<file path="src/rtl/fir_tdm_multiband_if.sv">
// Sample, coefficient-write and result signals of the multiband TDM FIR.
interface fir_tdm_multiband_if #(
  parameter int unsigned DATA_W = 10,
  parameter int unsigned COEF_W = 10,
  parameter int unsigned TAPS   = 30,
  parameter int unsigned BANDS  = 4
);
  localparam int unsigned BAND_W = (BANDS > 1) ? $clog2(BANDS) : 1;
  localparam int unsigned ADDR_W = $clog2(TAPS);

  logic [DATA_W-1:0] fir_in;
  logic              in_valid;
  logic              in_ready;
  logic [BAND_W-1:0] band_sel;
  logic              coef_we;
  logic [BAND_W-1:0] coef_band;
  logic [ADDR_W-1:0] coef_addr;
  logic [COEF_W-1:0] coef_data;
  logic              coef_err;
  logic [DATA_W-1:0] fir_out;
  logic              out_valid;

  modport master (
    output fir_in, in_valid, band_sel, coef_we, coef_band, coef_addr, coef_data,
    input  in_ready, coef_err, fir_out, out_valid
  );

  modport slave (
    input  fir_in, in_valid, band_sel, coef_we, coef_band, coef_addr, coef_data,
    output in_ready, coef_err, fir_out, out_valid
  );
endinterface

</file>
<file path="src/rtl/fir_tdm_multiband.sv">
// Time-multiplexed FIR: one multiply-accumulate per cycle over a circular
// history, BANDS programmable coefficient sets, sign-magnitude in and out.
module fir_tdm_multiband #(
  parameter int unsigned DATA_W = 10,
  parameter int unsigned COEF_W = 10,
  parameter int unsigned TAPS   = 30,
  parameter int unsigned BANDS  = 4
) (
  input  logic               clk_slow,
  input  logic               rst,
  fir_tdm_multiband_if.slave bus
);
  localparam int unsigned BAND_W = (BANDS > 1) ? $clog2(BANDS) : 1;
  localparam int unsigned ADDR_W = $clog2(TAPS);
  localparam int unsigned MAG_W  = DATA_W - 1;
  localparam int unsigned PROD_W = DATA_W + COEF_W - 1;
  localparam int unsigned ACC_W  = PROD_W + $clog2(TAPS);
  localparam logic [ADDR_W-1:0]       LAST_TAP = ADDR_W'(TAPS - 1);
  localparam logic signed [ACC_W-1:0] SAT_POS  = ACC_W'((1 << (DATA_W - 1)) - 1);
  localparam logic signed [ACC_W-1:0] SAT_NEG  = -SAT_POS;

  typedef enum logic [1:0] {IDLE, MAC, OUT} state_t;

  state_t state, state_nxt;

  logic [DATA_W-1:0]        hist [TAPS];
  logic [COEF_W-1:0]        coef [BANDS][TAPS];
  logic [ADDR_W-1:0]        wptr, rptr, tap;
  logic [BAND_W-1:0]        band_q;
  logic signed [ACC_W-1:0]  acc;

  logic                     accept_c, mac_en_c, out_load_c;
  logic                     coef_ok_c, coef_wr_c, coef_drop_c;
  logic signed [DATA_W-1:0] x_tc_c;
  logic signed [COEF_W-1:0] c_tc_c;
  logic signed [PROD_W-1:0] prod_c;
  logic signed [ACC_W-1:0]  scaled_c;
  logic [DATA_W-1:0]        res_c;

  // Sign-magnitude to two's complement; -0 folds to 0.
  function automatic logic signed [DATA_W-1:0] data_to_tc(input logic [DATA_W-1:0] v);
    logic [DATA_W-1:0] mag;
    mag = {1'b0, v[DATA_W-2:0]};
    return v[DATA_W-1] ? $signed(-mag) : $signed(mag);
  endfunction

  function automatic logic signed [COEF_W-1:0] coef_to_tc(input logic [COEF_W-1:0] v);
    logic [COEF_W-1:0] mag;
    mag = {1'b0, v[COEF_W-2:0]};
    return v[COEF_W-1] ? $signed(-mag) : $signed(mag);
  endfunction

  // State register.
  always_ff @(posedge clk_slow) begin
    if (rst) state <= IDLE;
    else     state <= state_nxt;
  end

  // Next state: accept in IDLE, TAPS MAC cycles, one OUT cycle.
  always_comb begin
    state_nxt = state;
    case (state)
      IDLE:    if (bus.in_valid) state_nxt = MAC;
      MAC:     if (tap == LAST_TAP) state_nxt = OUT;
      OUT:     state_nxt = IDLE;
      default: state_nxt = IDLE;
    endcase
  end

  // Control strobes decoded from the current state.
  always_comb begin
    accept_c   = 1'b0;
    mac_en_c   = 1'b0;
    out_load_c = 1'b0;
    case (state)
      IDLE:    accept_c   = bus.in_valid;
      MAC:     mac_en_c   = 1'b1;
      OUT:     out_load_c = 1'b1;
      default: ;
    endcase
    coef_ok_c   = (32'(bus.coef_addr) < TAPS) && (32'(bus.coef_band) < BANDS);
    coef_wr_c   = bus.coef_we && coef_ok_c && (state == IDLE);
    coef_drop_c = bus.coef_we && coef_ok_c && (state != IDLE);
  end

  // Current tap product.
  always_comb begin
    x_tc_c = data_to_tc(hist[rptr]);
    c_tc_c = coef_to_tc(coef[band_q][tap]);
    prod_c = PROD_W'(x_tc_c) * PROD_W'(c_tc_c);
  end

  // Scale by the coefficient binary point (floor), saturate, back to sign-magnitude.
  always_comb begin
    scaled_c = acc >>> (COEF_W - 1);
    if (scaled_c > SAT_POS)     res_c = {1'b0, MAG_W'(SAT_POS)};
    else if (scaled_c < SAT_NEG) res_c = {1'b1, MAG_W'(SAT_POS)};
    else if (scaled_c[ACC_W-1])  res_c = {1'b1, MAG_W'(-scaled_c)};
    else                         res_c = {1'b0, MAG_W'(scaled_c)};
  end

  // Datapath, coefficient store and registered outputs.
  always_ff @(posedge clk_slow) begin
    if (rst) begin
      for (int t = 0; t < TAPS; t++) hist[t] <= '0;
      for (int b = 0; b < BANDS; b++)
        for (int t = 0; t < TAPS; t++) coef[b][t] <= '0;
      wptr          <= '0;
      rptr          <= '0;
      tap           <= '0;
      band_q        <= '0;
      acc           <= '0;
      bus.fir_out   <= '0;
      bus.out_valid <= 1'b0;
      bus.coef_err  <= 1'b0;
      bus.in_ready  <= 1'b1;
    end else begin
      bus.out_valid <= out_load_c;
      bus.coef_err  <= coef_drop_c;
      bus.in_ready  <= (state_nxt == IDLE);
      if (coef_wr_c) coef[bus.coef_band][bus.coef_addr] <= bus.coef_data;
      if (accept_c) begin
        hist[wptr] <= bus.fir_in;
        band_q     <= bus.band_sel;
        acc        <= '0;
        rptr       <= wptr;
        tap        <= '0;
        wptr       <= (wptr == LAST_TAP) ? '0 : wptr + ADDR_W'(1);
      end
      if (mac_en_c) begin
        acc  <= acc + ACC_W'(prod_c);
        tap  <= tap + ADDR_W'(1);
        rptr <= (rptr == '0) ? LAST_TAP : rptr - ADDR_W'(1);
      end
      if (out_load_c) bus.fir_out <= res_c;
    end
  end
endmodule

</file>
<file path="src/flat_wrapper.sv">
// flat-port wrapper written by rule: the top's interface ports become plain ports
module fir_tdm_multiband_flat 
#(
  parameter int unsigned DATA_W = 10,
  parameter int unsigned COEF_W = 10,
  parameter int unsigned TAPS   = 30,
  parameter int unsigned BANDS  = 4
)
  (clk_slow, rst, bus_fir_in, bus_in_valid, bus_band_sel, bus_coef_we, bus_coef_band, bus_coef_addr, bus_coef_data, bus_in_ready, bus_coef_err, bus_fir_out, bus_out_valid);
  fir_tdm_multiband_if #(.DATA_W(DATA_W), .COEF_W(COEF_W), .TAPS(TAPS), .BANDS(BANDS)) bus_i ();
  input  logic clk_slow;
  input  logic rst;
  input wire logic [$bits(bus_i.fir_in)-1:0] bus_fir_in;
  input wire logic [$bits(bus_i.in_valid)-1:0] bus_in_valid;
  input wire logic [$bits(bus_i.band_sel)-1:0] bus_band_sel;
  input wire logic [$bits(bus_i.coef_we)-1:0] bus_coef_we;
  input wire logic [$bits(bus_i.coef_band)-1:0] bus_coef_band;
  input wire logic [$bits(bus_i.coef_addr)-1:0] bus_coef_addr;
  input wire logic [$bits(bus_i.coef_data)-1:0] bus_coef_data;
  output wire logic [$bits(bus_i.in_ready)-1:0] bus_in_ready;
  output wire logic [$bits(bus_i.coef_err)-1:0] bus_coef_err;
  output wire logic [$bits(bus_i.fir_out)-1:0] bus_fir_out;
  output wire logic [$bits(bus_i.out_valid)-1:0] bus_out_valid;
  assign bus_i.fir_in = bus_fir_in;
  assign bus_i.in_valid = bus_in_valid;
  assign bus_i.band_sel = bus_band_sel;
  assign bus_i.coef_we = bus_coef_we;
  assign bus_i.coef_band = bus_coef_band;
  assign bus_i.coef_addr = bus_coef_addr;
  assign bus_i.coef_data = bus_coef_data;
  assign bus_in_ready = bus_i.in_ready;
  assign bus_coef_err = bus_i.coef_err;
  assign bus_fir_out = bus_i.fir_out;
  assign bus_out_valid = bus_i.out_valid;
  fir_tdm_multiband #(.DATA_W(DATA_W), .COEF_W(COEF_W), .TAPS(TAPS), .BANDS(BANDS)) u_core (.clk_slow(clk_slow), .rst(rst), .bus(bus_i));
endmodule
</file>
<file path="config.mk">
export PLATFORM = ihp-sg13g2
export DESIGN_NAME = fir_tdm_multiband_flat
export DESIGN_NICKNAME = d
export VERILOG_FILES = /design/src/rtl/fir_tdm_multiband_if.sv /design/src/rtl/fir_tdm_multiband.sv /design/src/flat_wrapper.sv
export SDC_FILE = /design/constraint.sdc
export NUM_CORES = 2
export LEC_CHECK = 0
export BUFFER_PORTS_ARGS = -buffer_cell sg13g2_buf_4
export CAP_MARGIN = 20
export CELL_PAD_IN_SITES_DETAIL_PLACEMENT = 1
export CELL_PAD_IN_SITES_GLOBAL_PLACEMENT = 1
export CORE_AREA = 20 20 814 421
export CTS_CLUSTER_DIAMETER = 100
export CTS_CLUSTER_SIZE = 8
export DETAILED_ROUTE_END_ITERATION = 8
export DIE_AREA = 0 0 834 441
export GPL_TIMING_DRIVEN = 0
export HOLD_SLACK_MARGIN = 0.02
export PLACE_DENSITY = 0.89
export SYNTH_ARGS = -nofsm -noshare
export SYNTH_HDL_FRONTEND = slang
export SYNTH_SLANG_ARGS = --single-unit
</file>
<file path="constraint.sdc">
create_clock -name clk_slow -period 7 [get_ports clk_slow]
set_input_delay 0.7 -clock clk_slow [delete_from_list [all_inputs] [get_ports clk_slow]]
set_output_delay 0.7 -clock clk_slow [all_outputs]
set_load 0.005 [all_outputs]
</file>
After elaboration in Yosys (flattened, before gate mapping)

Memories as Yosys holds them, arrays and structs flattened. A register that Yosys moved wholly into a read port is not among the register bits.
Index checks and enable logic that the tools add are counted.

Register bits: 56
RAM bits: 1500
Bits of input ports: 33
Word-level logic and storage cells: 85
Memories: 2

Memory list:

| memory      | words | bits a word | read ports | clocked after memory_dff | wr ports | line                    | source |
|---|---|---|---|---|---|---|---|
| u_core.coef | 4     | 300         | 1          | 1                        | 4        | fir_tdm_multiband.sv:27 | `logic [COEF_W-1:0] coef [BANDS][TAPS];` |
| u_core.hist | 30    | 10          | 1          | 1                        | 30       | fir_tdm_multiband.sv:26 | `logic [DATA_W-1:0] hist [TAPS];` |

Add/sub/neg operators: 7
$mul: 1
$lt $le $gt $ge: 6
Equal/unequal tests: 4
Multiplexer cells: 42
Bitwise operators: 2
Reductions and logical operators: 11

Operators by type and width:

| kind                 | count |
|---|---|
| $mux 300             | 3 |
| $reduce_or 300->1    | 1 |
| $mux 10              | 9 |
| $bmux 10 s5          | 1 |
| $demux 10 s5         | 1 |
| $mux 24              | 2 |
| $mux 5               | 9 |
| $add 24x19->24       | 1 |
| $neg 9->10           | 2 |
| $mul 10x10->19       | 1 |
| $gt 15x10->1 const B | 1 |
| $lt 15x10->1 const B | 1 |
| $ge 6x6->1 const B   | 2 |
| $not 5->6            | 2 |
| $mux 1               | 11 |
| $add 5x1->5 const B  | 2 |
| $eq 5x5->1 const B   | 2 |
| $mux 2               | 5 |
| $reduce_or 10->1     | 1 |
| $neg 9->9            | 1 |
| $lt 6x1->1 const B   | 1 |
| $logic_not 5->1      | 1 |
| $lt 5x5->1 const B   | 1 |
| $sub 5x1->5 const B  | 1 |
| other kinds (6)      | 11 |

Logic depth before layout (Yosys ltp)

Word-level depth: 9
Gate-level depth with buffers: 53
Gate-level depth less buffers: 33

Worst setup path after synthesis

Ideal clock, no wire load.

Path kind: reg2reg
Start: reg with a tool-made name
End: reg u_core.acc[23]
Library setup time: 0.119 ns
Arrival: 5.588 ns
Required time: 6.881 ns
Slack: 1.294 ns
Cell stages (with the launch flop): 51
Path buffers: 18
Clock period less this slack: 5.706 ns
Path through: dfrbpq_1 > buf_16 > buf_16 > buf_16 > buf_16 > buf_16 > mux4_1 > mux4_1 > a221oi_1 > nand2b_2 > buf_8 > a221oi_1 > a21o_1 > buf_4 > nor2_1 > buf_4 > buf_8 > buf_8 > (+15 left out) > a21o_1 > buf_2 > a21o_1 > a21oi_1 > buf_4 > nor3_1 > or4_1 > nor4_2 > nor4_2 > a21o_2 > buf_8 > a21o_2 > buf_8 > and3_2 > buf_8 > a22oi_1 > mux2_1 > a21o_1

RTL lines:

| item                 | line                     | source |
|---|---|---|
| to (signal assigned) | fir_tdm_multiband.sv:131 | `acc <= acc + ACC_W'(prod_c);` |
| to (decl)            | fir_tdm_multiband.sv:30  | `logic signed [ACC_W-1:0] acc;` |

Worst setup path in the final report

Start: reg u_core.tap[1]
End: reg u_core.acc[19]

Cells in the longest elaborated chain, start to end: 9

RTL lines:

| item                                            | line                     | source |
|---|---|---|
| from (decl)                                     | fir_tdm_multiband.sv:28  | `logic [ADDR_W-1:0] wptr, rptr, tap;` |
| from (signal assigned)                          | fir_tdm_multiband.sv:132 | `tap <= tap + ADDR_W'(1);` |
| $not 5->6 (not written as such) (*)             | fir_tdm_multiband.sv:89  | `c_tc_c = coef_to_tc(coef[band_q][tap]);` |
| $bmux 10 s5 (*)                                 | fir_tdm_multiband.sv:89  |  |
| $mux 10 (not written as such) (*) (2 in series) | fir_tdm_multiband.sv:89  |  |
| $neg 9->10                                      | fir_tdm_multiband.sv:50  | `return v[COEF_W-1] ? $signed(-mag) : $signed(mag);` |
| $mux 10 (*)                                     | fir_tdm_multiband.sv:50  |  |
| $mul 10x10->19 (*)                              | fir_tdm_multiband.sv:90  | `prod_c = PROD_W'(x_tc_c) * PROD_W'(c_tc_c);` |
| $add 24x19->24 (*)                              | fir_tdm_multiband.sv:131 |  |
| $mux 24 (*)                                     | fir_tdm_multiband.sv:130 | `if (mac_en_c) begin` |

Mark *: on every way between the ends. The rest lies on a longest branch, timed or not. The select of a mux whose other input is x is not followed.
A chain may end at the register's enable or synchronous reset.

==> flow_summary.yaml <==
run_status:
  status: "finished with violations"
  violations: "max-fanout violations, negative setup slack"
sta:
  min_period_over_period: 1.160
  period_minus_slack_ns: 8.123
  setup_ws_ns: -1.123
  setup_violations: 11
  worst_pin_slew_ns: 0.8987
  hold_violations: 0
  hold-worst-slack_ns: 0.3018
  rsz0062_at_grt: "true"
  finalMaxSlewViolations: 0
  drv_fanout: 1
  clock_skew_ns: 0.02340
  clock.fmax_mhz: 123.1
  relSlewSlack: 0.6416
placement:
  place_inst: 11278
  post_dp_cell_area_um2: 183700
  place_congestion: 0.6242
  dp_hpwl_mm: 577.4
  io_buffers: 18
pwr:
  comb_power_share: 0.092
  swShare: 0.2015
  power.internal_mw: 18.49
  switching_power_mw: 4.666
  max-vdd-ir-drop_mv: 7.630
  p_clk_frac: 0.376
  leakage_nw: 7159
  p_per_area_nw_per_um2: 114.8
  power_frac_seq: 0.531
floorplanning:
  rows: 105
  die_w_um: 834
  chipHeight_um: 441
  taps: 0
  start_util: 0.5288
  core_um2: 314900
  io_pins: 46
  fp.dieArea_um2: 367800
route:
  totalWireLength_mm: 772.0
  avgViaCountPerCell: 7.693
  first_iter_violations: 11207
  dr.pass1.iters: 5
  vias: 90772
  avgRoutedWirePerCell_um: 65.43
  ant_nets: 0
  drc: 0
yosys:
  synth_area_leaders: "dfrbpq_1 47%, mux2_1 12%, mux4_1 8.1%"
  synthesis.area_per_instance_um2: 18.64
  synth_seq_cells: 1583
  syn-cell-area_um2: 166500
  seq_area_frac_synth: 0.4657
  synthCells: 8934
  yosysWarningCount: 1
  yosys.area.top_type: "dfrbpq_1"
  yosys.cell_types.count: 44
  synth_common_cells: "1583 x dfrbpq_1, 1131 x mux2_1, 999 x nor2b_1, 886 x nand2_1, 775 x buf_1"
  synth_most_common_cell: "dfrbpq_1"
  synth_top_area_share: 0.4657
  synth_ff_type: "dfrbpq_1"
setup_path:
  slowest_delay_ns: 0.62
  crit_type: "flip-flop to flip-flop"
  startpoint_type: "flip-flop"
  cp_common_cell: "buf_4"
  cp.arrival_ns: 8.39
  reg2reg_slack_ns: -1.12
  crit_slowest_cell: "a221oi_1"
  crit_path_max_fanout: 8
  critPathRequiredTime_ns: 7.27
  crit_path_end_kind: "flip-flop"
cts:
  cts_root_buf: "buf_16"
  cts.path.max_buffers: 4
  cts.sinks: 1583
  cts_hold_buffers: 0
  path_clk_slew_ns: 0.03
  clk_latency_ns: 0.43
  cts_buffers: 240
  cts_tree: "done"
  htree_num_levels: 5
grt:
  grt_pass1_wl_mm: 982.0
  first_global_vias: 85948
  antenna_found_initial: 7
  grt_usage: 0.2558
  gr-total-overflow: 0
  grt_start_max_net_pins: 9
cells_and_area:
  stdcell_count: 11799
  nNetsFinal: 11809
  area_growth_pct: 21.19
  drive_gt1_frac: 0.08265
  fin_util: 0.6408
  stdcell_area_um2: 201800
run:
  maxCapViolCount: 0
worst_hold_path:
  hold_class: "flip-flop to flip-flop"
## critical path, delay by kind of cell (launching register included)
family,cells,cell delay (ns)
buf+inv,21,2.91
compound gates,15,2.90
simple gates,11,1.29
xor+xnor,3,0.37
mux,2,0.29
flops,1,0.17
## power groups by stage
| stage | Clock (mW) | Combinational, mW | Sequential (mW) |
|---|---|---|---|
| 3_5_place_dp | 0 | 1.81 | 12.4 |
| 4_1_cts | 8.38 | 1.93 | 12.3 |
| 2_1_floorplan | 0 | 0.950 | 12.4 |
| 3_3_place_gp | 0 | 1.56 | 12.4 |
| 6_report | 8.72 | 2.14 | 12.3 |
| 5_1_grt | 8.80 | 2.06 | 12.3 |
## sequential cells by signal (all words and copies together), names as in the netlist, named ones only
register and flops:
u_core.acc 24, u_core.band_q 2, u_core.bus.coef_err 1, u_core.bus.fir_out 10
u_core.bus.in_ready 1, u_core.bus.out_valid 1, u_core.coef 1200, u_core.hist 320
u_core.rptr 5, u_core.state 2, u_core.tap 5, u_core.wptr 5
## stage by stage
step | TNS (ns) | total power, mW | worst slack [ns]
2_1_floorplan | 0 | 13.35 | 1.294
4_1_cts | -3.835 | 22.60 | -0.5816
6_report | -8.540 | 23.16 | -1.123
3_3_place_gp | -8.009 | 13.96 | -1.092
5_1_grt | -8.387 | 23.15 | -1.102
3_5_place_dp | -90.57 | 14.21 | -5.817
## worst paths after layout
kind	startpoint	to	depth (start not counted)
setup / recovery	u_core.tap[1]$_SDFFE_PP0P_	u_core.acc[19]$_SDFFE_PP0P_	52
hold / removal	u_core.coef[2][5]$_SDFFCE_PN0P_	u_core.coef[2][5]$_SDFFCE_PN0P_	2
setup reg to reg	u_core.tap[1]$_SDFFE_PP0P_	u_core.acc[19]$_SDFFE_PP0P_	52
hold reg to reg	u_core.coef[2][5]$_SDFFCE_PN0P_	u_core.coef[2][5]$_SDFFCE_PN0P_	2
## metal layers
metal | track usage | up-vias | routed length, um
Metal1 | - | 36216 | -
Metal2 | 0.4309 | 43433 | 257400
Metal3 | 0.4339 | 8937 | 348000
Metal4 | 0.05308 | 2186 | 81550
Metal5 | 0.09835 | - | 85050
## area by class of cell
cell class                 instances  area (um^2)
fill                           19089       113100
antenna                            2        10.89
sequential                      1583        77550
tie                             1583        11490
clock buffer                     262        11880
timing repair buffer            1039        11050
multi-input combinational       6195        77770
inverter                          72        417.3
buffer                          1062        11620
clock inverter                     1        10.89
## cell usage in the layout, fill, tap and decap left out, types with 20 or more instances in the layout
cell type     n
a21o_1       64
a21oi_1     148
a21oi_2      31
a221oi_1     82
a22oi_1     114
and2_1       95
and3_1       20
and4_1       24
buf_1      1520
buf_16      355
buf_2       176
buf_4       169
buf_8       143
dfrbpq_1   1581
inv_1        62
mux2_1     1126
mux4_1      353
nand2_1     869
nand2b_1    619
nand3_1     105
nand4_1      54
nor2_1      300
nor2b_1     996
nor3_1       67
nor4_1       20
o21ai_1     725
or2_1        44
tiehi      1583
xnor2_1     156
xor2_1       52
## repair_timing
item / 4_1_cts / 5_1_grt
pin swaps: 124 / 155
setup buffers: 182 / 103
endpoints found under the setup margin: 23 / 12
gates resized for setup: 448 / 130
## kinds of logic after synthesis
family,count (synthesis),share of synthesized area
and+or+nand+nor,3332,0.1729
other,1,0.00004358
buffers and inverters,1155,0.06958
AOI/OAI and AO/OA,1169,0.06940
muxes,1486,0.2042
DFF,1583,0.4657
xor gates and xnor gates,208,0.01813
Note: power is estimated with default switching activity, not from simulation.
